### src/rtl/uart_rx_fsm.sv
// uart_rx_fsm: 16x-oversampled UART receiver.
// Frame format (7/8 data bits, none/odd/even parity, 1/2 stop bits) is
// latched at start-bit detection so mid-frame config changes are ignored.
// Optional build macro UART_RX_MAJORITY_EN: each bit becomes the 2-of-3
// majority of the last three ticks up to the sample point instead of a
// single mid-bit sample.
module uart_rx_fsm #(
  parameter int OSR         = 16,
  parameter int SYNC_STAGES = 2
) (
  input  logic       clk,
  input  logic       rst,
  input  logic       bd_tick,
  input  logic       rx,
  input  logic       D_num,
  input  logic       S_num,
  input  logic [1:0] Par,
  output logic [7:0] rx_data,
  output logic       rx_done,
  output logic       parity_err,
  output logic       frame_err,
  output logic       is_active
);

  localparam int TW = $clog2(OSR);
  localparam logic [TW-1:0] HALF_LAST = TW'(OSR / 2 - 1);
  localparam logic [TW-1:0] FULL_LAST = TW'(OSR - 1);

  typedef enum logic [2:0] {
    IDLE      = 3'd0,
    START     = 3'd1,
    DATA      = 3'd2,
    PARITY    = 3'd3,
    STOP      = 3'd4,
    WAIT_HIGH = 3'd5
  } state_t;

  state_t          state, state_n;
  logic [TW-1:0]   tick_cnt, tick_n;
  logic [2:0]      bit_cnt, bit_n;
  logic [7:0]      shreg, shreg_n;
  logic            cfg_dnum, cfg_dnum_n;
  logic            cfg_snum, cfg_snum_n;
  logic [1:0]      cfg_par, cfg_par_n;
  logic            par_flag, par_flag_n;
  logic            frm_flag, frm_flag_n;
  logic [7:0]      data_n;
  logic            done_n;
  logic            perr_n;
  logic            ferr_n;
  logic            active_n;

  logic [SYNC_STAGES-1:0] sync;
  logic                   rxs;
  logic                   bit_val;
  logic [7:0]             word;
  logic                   par_en;
  logic                   par_exp;
  logic [2:0]             last_data;
  logic [2:0]             last_stop;

  // rx metastability synchronizer; idles high so reset looks like an idle line
  always_ff @(posedge clk or negedge rst) begin
    if (!rst) sync <= '1;
    else      sync <= {sync[SYNC_STAGES-2:0], rx};
  end

  assign rxs = sync[SYNC_STAGES-1];

`ifdef UART_RX_MAJORITY_EN
  logic [TW-1:0] samp_pt;
  logic [1:0]    maj_hist;

  assign samp_pt = (state == START) ? HALF_LAST : FULL_LAST;

  // capture the two ticks just before the sample point for the 2-of-3 vote
  always_ff @(posedge clk or negedge rst) begin
    if (!rst) begin
      maj_hist <= 2'b11;
    end else if (bd_tick && ((tick_cnt == samp_pt - TW'(2)) ||
                             (tick_cnt == samp_pt - TW'(1)))) begin
      maj_hist <= {maj_hist[0], rxs};
    end
  end

  assign bit_val = (maj_hist[1] & maj_hist[0]) |
                   (maj_hist[1] & rxs) |
                   (maj_hist[0] & rxs);
`else
  assign bit_val = rxs;
`endif

  // 7-bit words were shifted in one position short, so they sit in [7:1]
  assign word      = cfg_dnum ? shreg : {1'b0, shreg[7:1]};
  assign par_en    = (cfg_par == 2'b01) || (cfg_par == 2'b10);
  assign par_exp   = (cfg_par == 2'b01) ? ~(^word) : (^word);
  assign last_data = cfg_dnum ? 3'd7 : 3'd6;
  assign last_stop = cfg_snum ? 3'd1 : 3'd0;

  // state, counters, datapath and output registers
  always_ff @(posedge clk or negedge rst) begin
    if (!rst) begin
      state      <= IDLE;
      tick_cnt   <= '0;
      bit_cnt    <= '0;
      shreg      <= '0;
      cfg_dnum   <= 1'b0;
      cfg_snum   <= 1'b0;
      cfg_par    <= 2'b00;
      par_flag   <= 1'b0;
      frm_flag   <= 1'b0;
      rx_data    <= '0;
      rx_done    <= 1'b0;
      parity_err <= 1'b0;
      frame_err  <= 1'b0;
      is_active  <= 1'b0;
    end else begin
      state      <= state_n;
      tick_cnt   <= tick_n;
      bit_cnt    <= bit_n;
      shreg      <= shreg_n;
      cfg_dnum   <= cfg_dnum_n;
      cfg_snum   <= cfg_snum_n;
      cfg_par    <= cfg_par_n;
      par_flag   <= par_flag_n;
      frm_flag   <= frm_flag_n;
      rx_data    <= data_n;
      rx_done    <= done_n;
      parity_err <= perr_n;
      frame_err  <= ferr_n;
      is_active  <= active_n;
    end
  end

  // next-state and next-output logic; everything moves only on bd_tick
  always_comb begin
    state_n    = state;
    tick_n     = tick_cnt;
    bit_n      = bit_cnt;
    shreg_n    = shreg;
    cfg_dnum_n = cfg_dnum;
    cfg_snum_n = cfg_snum;
    cfg_par_n  = cfg_par;
    par_flag_n = par_flag;
    frm_flag_n = frm_flag;
    data_n     = rx_data;
    done_n     = 1'b0;
    perr_n     = parity_err;
    ferr_n     = frame_err;
    active_n   = is_active;

    if (bd_tick) begin
      case (state)
        IDLE: begin
          if (!rxs) begin
            state_n    = START;
            tick_n     = '0;
            cfg_dnum_n = D_num;
            cfg_snum_n = S_num;
            cfg_par_n  = Par;
            par_flag_n = 1'b0;
            frm_flag_n = 1'b0;
            active_n   = 1'b1;
          end
        end

        START: begin
          if (tick_cnt == HALF_LAST) begin
            tick_n = '0;
            bit_n  = '0;
            if (!bit_val) begin
              state_n = DATA;
            end else begin
              state_n  = IDLE;
              active_n = 1'b0;
            end
          end else begin
            tick_n = tick_cnt + TW'(1);
          end
        end

        DATA: begin
          if (tick_cnt == FULL_LAST) begin
            tick_n  = '0;
            shreg_n = {bit_val, shreg[7:1]};
            if (bit_cnt == last_data) begin
              bit_n   = '0;
              state_n = par_en ? PARITY : STOP;
            end else begin
              bit_n = bit_cnt + 3'd1;
            end
          end else begin
            tick_n = tick_cnt + TW'(1);
          end
        end

        PARITY: begin
          if (tick_cnt == FULL_LAST) begin
            tick_n     = '0;
            bit_n      = '0;
            par_flag_n = (bit_val != par_exp);
            state_n    = STOP;
          end else begin
            tick_n = tick_cnt + TW'(1);
          end
        end

        STOP: begin
          if (tick_cnt == FULL_LAST) begin
            tick_n     = '0;
            frm_flag_n = frm_flag | ~bit_val;
            if (bit_cnt == last_stop) begin
              bit_n    = '0;
              data_n   = word;
              perr_n   = par_flag;
              ferr_n   = frm_flag | ~bit_val;
              done_n   = 1'b1;
              active_n = 1'b0;
              // a line still low after a bad stop must not look like a new start
              state_n  = (frm_flag | ~bit_val) ? WAIT_HIGH : IDLE;
            end else begin
              bit_n = bit_cnt + 3'd1;
            end
          end else begin
            tick_n = tick_cnt + TW'(1);
          end
        end

        WAIT_HIGH: begin
          active_n = 1'b0;
          if (rxs) state_n = IDLE;
        end

        default: begin
          state_n  = IDLE;
          tick_n   = '0;
          bit_n    = '0;
          active_n = 1'b0;
        end
      endcase
    end
  end

endmodule

### config.mk
export PLATFORM = asap7
export DESIGN_NAME = uart_rx_fsm
export DESIGN_NICKNAME = d
export VERILOG_FILES = /design/src/rtl/uart_rx_fsm.sv
export SDC_FILE = /design/constraint.sdc
export NUM_CORES = 1
export LEC_CHECK = 0
export ABC_AREA = 1
export ABC_CLOCK_PERIOD_IN_PS = 564
export BUFFER_PORTS_ARGS = -buffer_cell BUFx2_ASAP7_75t_R
export CORE_UTILIZATION = 55
export CORNER = BC
export DETAILED_ROUTE_END_ITERATION = 8
export GPL_TIMING_DRIVEN = 0
export PLACE_DENSITY = 0.76
export SLEW_MARGIN = 20
export SYNTH_ARGS = -nofsm -noshare
export SYNTH_HDL_FRONTEND = slang
export SYNTH_SLANG_ARGS = --single-unit
### constraint.sdc
# times in ps, capacitances in fF
create_clock -name clk -period 564 [get_ports clk]
set_clock_uncertainty 20 [all_clocks]
set_input_delay 28.2 -clock clk [delete_from_list [all_inputs] [get_ports clk]]
set_output_delay 28.2 -clock clk [all_outputs]
set_load 5 [all_outputs]
==> results of run 1 <==
synthesized netlist by cell type (all sizes together) (3+ instances only):
library cell | count | area, sq um
OA21 | 6 | 0.612
AOI21 | 7 | 0.816
OAI21 | 19 | 2.22
AND2 | 6 | 0.583
XNOR2 | 4 | 0.656
AND3 | 8 | 0.933
DFFASRHQN | 38 | 14.4
AO21 | 36 | 3.19
OR4 | 3 | 0.321
INV | 51 | 2.43
NOR2 | 33 | 3.12
BUF | 9 | 1.41
XOR2 | 7 | 1.17
NAND2 | 24 | 2.33
layout by cell type, fill, tap and decap left out, types with 2 or more instances in the layout:
cell type,netlist,final
NAND2x1,20,20
INVx1,43,43
INVx2,4,4
NAND2x2,4,4
AOI21x1,7,7
XNOR2x2,3,3
NOR2x1,29,29
OR4x1,2,2
XOR2x2,4,4
BUFx6f,5,5
DFFASRHQNx1,38,38
NOR2x2,4,4
OA211x2,2,2
AND3x4,2,2
TIEHIx1,1,38
AO21x1,33,33
AND2x2,5,5
AO21x2,3,3
INVx4,2,2
AND3x1,6,6
OAI21x1,19,19
XOR2x1,3,3
OA21x2,6,6
BUFx12f,2,2
INVx3,2,3
BUFx2,1,38
NAND3x1,2,2
power by group:
part           switching (mW)  internal [mW]
Combinational           0.149          0.127
Clock                  0.0332         0.0210
Sequential             0.0193          0.102
kinds of logic after synthesis:
kind of cell	share of synthesized area
compound gates	0.209
xor+xnor	0.0506
buf+inv	0.107
flops	0.400
other cells	0.00121
simple gates	0.232
cell type report:
cell class / count / area, sq um
Inverter: 51 / 2.43
Multi-Input combinational cell: 165 / 17.7
Tie cell: 38 / 1.66
Fill cell: 357 / 20.7
Clock inverter: 1 / 0.0729
Clock buffer: 6 / 0.539
Timing Repair Buffer: 32 / 2.33
Tap cell: 58 / 1.69
Sequential cell: 38 / 14.4
Buffer: 9 / 1.41
state kept, by name (all words and copies together) (netlist names):
name        cells
tick_cnt        4
state           3
bit_cnt         3
is_active       1
frm_flag        1
cfg_snum        1
cfg_dnum        1
sync            2
shreg           8
frame_err       1
par_flag        1
cfg_par         2
rx_data         8
parity_err      1
rx_done         1
path summary, 6_finish.rpt:
path / startpoint / endpoint / slack [ps] / cells past startpoint
max: state[0]$_DFFE_PN0P_ / state[2]$_DFFE_PN0P_ / 337 / 9
min: rst / rx_data[0]$_DFFE_PN0P_ / -0.2 / 2
max reg2reg: state[0]$_DFFE_PN0P_ / state[2]$_DFFE_PN0P_ / 337 / 9
min reg2reg: sync[0]$_DFF_PN1_ / sync[1]$_DFF_PN1_ / 12 / 1
max in group asynchronous: rst / sync[0]$_DFF_PN1_ / 475 / 2
min in group clk: D_num / cfg_dnum$_DFFE_PN0P_ / 4 / 4
routing by layer:
layer / vias up / GRT usage
M7: - / 0
M6: 0 / 0
M5: 0 / 0.0165
M4: 12 / 0.0268
M3: 97 / 0.156
M2: 1270 / 0.169
M1: 939 / -
metrics by stage:
| step | power (mW) | utilization | std cells | cell area, sq um |
|---|---|---|---|---|
| after floorplan | 0.374 | - | 301 | 37.6 |
| after global placement | 0.395 | 0.646 | 378 | 40.7 |
| after detailed placement | 0.397 | 0.646 | 378 | 40.7 |
| after CTS | 0.452 | 0.670 | 397 | 42.2 |
| after global routing | 0.469 | 0.671 | 398 | 42.3 |
| final | 0.452 | 0.671 | 398 | 42.3 |
worst max-delay path, stage by stage, from the launching register on:
cell,delay [ps]
DFFASRHQNx1,65
INVx3,17
AND3x4,25
OA21x2,18
INVx1,7
NAND2x1,11
NOR2x2,14
NAND2x2,19
NAND2x1,11
OAI21x1,6
==> results by group, run 1 <==
Logic synthesis
  – #FFs+latches synth: 38
  – FFs w/ async S/R, synth: 1.00
  – Top_reg_cell synth: DFFASRHQNx1
  – Post-synthesis sequential area ratio: 0.400
  – Cell variety after synth: 39
  – Number of synthesis warnings: 1
  – Synthesized area: 36.0 sq um
  – Syn Area/Cell: ~0.14 sq um
  – Mapped Cells: between 200 and 300

Setup path
  – Worst EP arrival: 235 ps
  – Critical-path maximum fanout: 6
  – Setup CP Type: flop to flop
  – Startpoint types: flop
  – WP data required: between 500 and 600 ps
  – Crit end category: flop

Timing
  – Post-layout minimum cycle time: roughly 230 ps
  – Setup slack after layout: ~340 ps
  – Relative slew slack: 0.608
  – Final setup violation count: 0
  – Period utilization: 0.403
  – Slew @ Worst Pin: 125 ps
  – Setup TNS: 0 ps
  – Fmax: between 4 and 5 GHz
  – Max-slew violations: 0
  – Min Hold Slack: -0.174 ps
  – RSZ-0062 raised after global routing: false
  – Hold violation total from the final report: 1

Flow run
  – Max Cap Violations: 0

Clocking
  – CTS Sinks: 38
  – Reg clk slew, reported paths: 26 ps
  – CTS tree: built
  – Clk buf depth: 2
  – H-tree Lvls: 2
  – Post_cts resized: 0
  – Setup Buffers After CTS: 0
  – CTS Buf Count: 5
  – Clk Latency, worst-skew pair: between 30 and 40 ps
  – CTS Root Buffer Type: BUFx2
  – Hold buffers post-CTS: 12

Pwr
  – P_leak: about 22 nW
  – Pwr/cell area: between 10000 and 15000 nW/um^2
  – Maximum vdd ir drop: 2.20 mV

Drt
  – Via-to-Cell Ratio: around 5.8
  – Final wirelength: 569 um
  – Drt pass-1 iters: 4
  – Via count: roughly 2300
  – Uppermost layer routed: M5
  – DRC errors left: 0
  – DR iter-0 viols: 57
  – Wl on M2: between 200 and 250 um
  – M4 WL: 58 um
  – Post-DRT Antenna Nets: 0
  – WL per Instance: 1.43 um
  – M3 wire length: 288 um

Global route
  – Number of global-route vias before repair: about 2200
  – Total gr overflow: 0
  – First-pass GRT wire length: slightly below 1 mm
  – GRT Overall Usage: 0.0757
  – Pin count of the biggest net entering global routing: 39

Floorplan
  – Die Area: just over 100 sq um
  – Die Wd: between 10 and 15 um
  – Num rows: 29
  – Starting density of the core: 0.572
  – Height of the die: between 10 and 15 um
  – I/O Pins: 20
  – Core footprint: ~63 sq um

Placed design
  – GPL Wtd Cong: ~0.53
  – HPWL after DPL: 430 um
  – Setup WS pre-CTS: 340 ps
  – IO buf count: 19

Run status
  – Violated checks: negative hold slack
  – Status: finished, violations left

Min path
  – HP Class: input port to async pin

Final layout
  – Final #Nets: approximately 350
  – Diode count: 0
  – Share of layout cells above drive strength 1: 0.274
  – Area grow syn2layout: 17.4%
No activity file was read; power rests on OpenSTA's default activity.
==> run 2, diff against run 1 <==
ABC_CLOCK_PERIOD_IN_PS = 230   (was 564)
clock period = 230 ps   (was 564 ps; I/O delays follow)
==> results by group, run 2 (same netlist as run 1, synthesis figures left out) <==
Min path
  – HP Class: input port to flop
  – Hold-critical path depth: 5

Floorplan
  – Die Area: between 100 and 150 sq um
  – Starting density of the core: 0.572
  – Num rows: 29
  – Height of the die: 10.1 um
  – Die Wd: 10.1 um
  – Core footprint: 63.0 sq um
  – I/O Pins: 20

Final layout
  – Share of layout cells above drive strength 1: 0.310
  – Filler cell count: between 300 and 400
  – Area grow syn2layout: 21.1%
  – Commonest cells after routing, fill and taps aside: BUFx2 (54), INVx1 (43), DFFASRHQNx1 (38), TIEHIx1 (38), AO21x1 (33)
  – Top flop regs: rx_data: 8 flops, shreg: 8 flops, tick_cnt: 4 flops
  – Cell Count, Final, Fillers Out: 416
  – Cell area after layout: roughly 44 sq um
  – Diode count: 0
  – Final #Nets: approximately 370
  – Commonest non-fill, non-tap cell in the layout: BUFx2
  – Final core utilization: 0.692

Placed design
  – Placed Instances: about 380
  – IO buf count: 19
  – HPWL after DPL: 430 um
  – GPL Wtd Cong: about 0.53
  – Area after DPL: roughly 41 sq um
  – Setup WS pre-CTS: 6.09 ps

Timing
  – Hold violation total from the final report: 0
  – Min Hold Slack: ~3.3 ps
  – Max-slew violations: 0
  – Period utilization: 0.966
  – Setup slack after layout: roughly 7.8 ps
  – RSZ-0062 raised after global routing: false
  – Final setup violation count: 0
  – Relative slew slack: 0.644
  – Setup TNS: 0 ps
  – Post-layout minimum cycle time: approximately 220 ps
  – Fmax: between 4 and 5 GHz
  – Slew @ Worst Pin: roughly 110 ps

Clocking
  – Reg clk slew, reported paths: ~25 ps
  – CTS tree: built
  – Post_cts resized: 0
  – CTS Buf Count: 5
  – H-tree Lvls: 2
  – CTS Root Buffer Type: BUFx2
  – Clk Latency, worst-skew pair: about 39 ps
  – CTS Sinks: 38
  – Clk buf depth: 2

Drt
  – DR iter-0 viols: 62
  – Via count: 2415
  – M3 wire length: between 300 and 400 um
  – Drt pass-1 iters: 3
  – Post-DRT Antenna Nets: 0
  – DRC errors left: 0
  – WL per Instance: 1.44 um
  – M4 WL: 57 um
  – Uppermost layer routed: M5
  – Wl on M2: 224 um
  – Via-to-Cell Ratio: a little under 6
  – Final wirelength: approximately 600 um

Pwr
  – Part of the power in combinational logic: 0.623
  – Switching Power: ~500 uW
  – P_leak: roughly 23 nW
  – Power share of the clock group: 0.118
  – Maximum vdd ir drop: about 5.5 mV
  – Reg power frac: 0.260
  – Internal Power: 635 uW
  – Overall Power: roughly 1.1 mW
  – Sw frac: 0.442
  – Pwr/cell area: roughly 26000 nW/um^2

Setup path
  – Worst R2R Path Depth: 9
  – Critical-path maximum fanout: 6
  – WP data required: roughly 240 ps
  – Worst EP arrival: about 230 ps
  – Startpoint types: flop
  – Crit end category: flop
  – Setup CP Type: flop to flop

Global route
  – First-pass GRT wire length: roughly 1.0 mm
  – Total gr overflow: 0
  – Pin count of the biggest net entering global routing: 37
  – GRT Overall Usage: 0.0795
  – Number of global-route vias before repair: 2271

Run status
  – Status: completed

Flow run
  – Max Cap Violations: 0
-- run 2: final cells by class --
type | count | area [sq um] | share of cell area
Tie cell | 38 | 1.66 | 0.0381
Clock buffer | 6 | 0.539 | 0.0124
Multi-Input combinational cell | 165 | 17.7 | 0.406
Timing Repair Buffer | 50 | 3.67 | 0.0843
Buffer | 9 | 1.41 | 0.0324
Clock inverter | 1 | 0.0729 | 0.00167
Tap cell | 58 | 1.69 | 0.0388
Sequential cell | 38 | 14.4 | 0.330
Inverter | 51 | 2.43 | 0.0558
-- run 2: path summary, 6_finish.rpt --
| check | from | slack [ps] | to |
|---|---|---|---|
| worst max-delay path | state[0]$_DFFE_PN0P_ | 8 | state[2]$_DFFE_PN0P_ |
| worst min-delay path | bd_tick | 3 | state[2]$_DFFE_PN0P_ |
| worst max register to register | state[0]$_DFFE_PN0P_ | 8 | state[2]$_DFFE_PN0P_ |
| worst min register to register | sync[0]$_DFF_PN1_ | 12 | sync[1]$_DFF_PN1_ |
| max in group asynchronous | rst | 124 | frm_flag$_DFFE_PN0P_ |
| min in group asynchronous | rst | 10 | sync[0]$_DFF_PN1_ |
-- run 2: worst max-delay path, stage by stage (launching register included) --
cell and delay (ps):
DFFASRHQNx1 62, INVx3 16, AND3x4 25, OA21x2 18, INVx1 7, NAND2x1 11
NOR2x2 14, NAND2x2 19, NAND2x1 11, OAI21x1 6
-- run 2: power by group through the flow --
stage / sequential (mW) / clock, mW / combinational (mW)
CTS: 0.298 / 0.135 / 0.697
global route: 0.299 / 0.143 / 0.737
detailed placement: 0.304 / 0 / 0.670
floorplan: 0.300 / 0 / 0.616
global placement: 0.303 / 0 / 0.667
finish: 0.295 / 0.134 / 0.709
-- run 2: metal layers --
metal / vias up / GRT usage
M7: - / 0
M6: 0 / 0
M5: 0 / 0.0169
M4: 11 / 0.0268
M3: 99 / 0.166
M2: 1330 / 0.177
M1: 975 / -
-- run 2: repair_timing --
item / in CTS / in global routing
setup buffers: 0 / 2
setup endpoints to repair: 0 / 4
hold endpoints to repair: 48 / 0
hold buffers: 29 / 0
==> run 3, diff against run 2 <==
CORE_UTILIZATION = 25   (was 55)
PLACE_DENSITY = 0.42   (was 0.76)
==> results by group, run 3 (same netlist as run 1, synthesis figures left out) <==
Run status
  – Status: completed

Drt
  – WL per Instance: roughly 1.5 um
  – Final wirelength: around 680 um
  – Post-DRT Antenna Nets: 0
  – DR iter-0 viols: 23
  – DRC errors left: 0
  – Via count: roughly 2400
  – Via-to-Cell Ratio: between 5 and 6
  – Drt pass-1 iters: 3

Clocking
  – Post_cts resized: 0
  – Reg clk slew, reported paths: between 15 and 20 ps
  – H-tree Lvls: 2
  – Clk Latency, worst-skew pair: ~42 ps
  – CTS Sinks: 38
  – CTS tree: built
  – CTS Root Buffer Type: BUFx4
  – Clk buf depth: 2
  – CTS Buf Count: 5

Min path
  – HP Class: input port to async pin

Placed design
  – GPL Wtd Cong: between 0.5 and 0.6
  – HPWL after DPL: 483 um
  – Placed Instances: just over 400
  – IO buf count: 19

Floorplan
  – Height of the die: 14.0 um
  – Core footprint: approximately 140 sq um
  – Die Area: 196 sq um
  – Num rows: 44
  – Die Wd: ~14 um
  – Starting density of the core: 0.254
  – I/O Pins: 20

Final layout
  – Commonest non-fill, non-tap cell in the layout: BUFx2
  – Diode count: 0
  – Final core utilization: 0.316
  – Final #Nets: 367
  – Commonest cells after routing, fill and taps aside: BUFx2 (51), INVx1 (43), DFFASRHQNx1 (38), TIEHIx1 (38), AO21x1 (33)
  – Area grow syn2layout: 24.2%
  – Share of layout cells above drive strength 1: 0.314
  – Cell Count, Final, Fillers Out: 448
  – Top flop regs: rx_data: 8 flops, shreg: 8 flops, tick_cnt: 4 flops

Pwr
  – Pwr/cell area: 26000 nW/um^2
  – Internal Power: between 600 and 700 uW
  – Sw frac: 0.436
  – Reg power frac: 0.249
  – Power share of the clock group: 0.130
  – Part of the power in combinational logic: 0.621
  – Maximum vdd ir drop: approximately 4.6 mV
  – Switching Power: 508 uW
  – P_leak: approximately 24 nW

Timing
  – Max-slew violations: 0
  – Hold violation total from the final report: 0
  – Relative slew slack: 0.607
  – RSZ-0062 raised after global routing: false
  – Setup TNS: 0 ps
  – Min Hold Slack: ~1.9 ps
  – Final setup violation count: 0
  – Slew @ Worst Pin: 126 ps
  – Period utilization: 0.975
  – Post-layout minimum cycle time: roughly 220 ps
  – Fmax: 4.46 GHz

Global route
  – Number of global-route vias before repair: roughly 2200
  – Total gr overflow: 0
  – GRT Overall Usage: 0.0458
  – Pin count of the biggest net entering global routing: 37
  – First-pass GRT wire length: 1.10 mm

Setup path
  – Startpoint types: flop
  – Setup CP Type: flop to flop
  – Worst EP arrival: about 230 ps
  – Launch point of the worst path: state[2]$_DFFE_PN0P_
  – Crit end category: flop
  – WP data required: between 200 and 250 ps
  – Critical register-to-register path startpoint: state[2]$_DFFE_PN0P_
  – Critical-path maximum fanout: 10

Flow run
  – Max Cap Violations: 0
-- run 3: cell count changes in the layout (fill, tap and decap cells not counted), sizes merged --
cell	before	now
BUF	65	67
-- run 3: path summary, 6_finish.rpt --
check,to,slack (ps),depth (start not counted)
setup / recovery,shreg[7]$_DFFE_PN0P_,6,8
hold / removal,sync[0]$_DFF_PN1_,2,6
setup reg to reg,shreg[7]$_DFFE_PN0P_,6,8
hold reg to reg,sync[1]$_DFF_PN1_,11,1
max in group asynchronous,rx_data[3]$_DFFE_PN0P_,135,6
min in group clk,sync[0]$_DFF_PN1_,5,6
-- run 3: layer usage --
layer | vias to the layer above | track usage | part of all wire | wire length (um)
M4 | 12 | 0.0181 | 0.049 | 33
M7 | - | 0 | 0 | 0
M3 | 52 | 0.0839 | 0.46 | 314
M6 | 0 | 0 | 0 | 0
M2 | 1346 | 0.109 | 0.46 | 312
M5 | 0 | 0.0142 | 0.024 | 16
M1 | 978 | - | - | -
-- run 3: area by class of cell --
cell class                 count  area (sq um)
fill                         713          97.0
multi-input combinational    165          17.7
sequential                    38          14.4
timing repair buffer          51          3.82
tap                           88          2.57
inverter                      51          2.43
tie                           38          1.66
buffer                         9          1.41
clock buffer                   7         0.656
clock inverter                 1        0.0729
-- run 3: critical path, stage by stage, from the launching register on --
cell	delay [ps]
DFFASRHQNx1	61
INVx4	14
NOR2x2	15
NAND2x2	12
OR4x2	31
BUFx6f	17
BUFx6f	17
NOR2x1	7
AO21x1	12
-- run 3: power groups by stage --
stage	registers [mW]	clock network, mW	logic [mW]
after floorplan	0.300	0	0.616
final	0.290	0.152	0.723
after global routing	0.293	0.166	0.760
after CTS	0.299	0.158	0.707
after global placement	0.304	0	0.681
after detailed placement	0.304	0	0.680
-- run 3: what timing repair did --
action                                  CTS  global route
hold endpoints to repair                 49             0
endpoints found under the setup margin    0             3
setup buffers                             0             3
hold buffers                             29             0
-- run 3: through the flow --
| stage | setup slack [ps] | cell area, sq um | total power, mW |
|---|---|---|---|
| after floorplan | 15.9 | 37.6 | 0.916 |
| after global placement | 3.35 | 41.6 | 0.985 |
| after detailed placement | 4.60 | 41.6 | 0.984 |
| after CTS | 2.73 | 44.4 | 1.16 |
| after global routing | 0.834 | 44.7 | 1.22 |
| final | 5.84 | 44.7 | 1.16 |
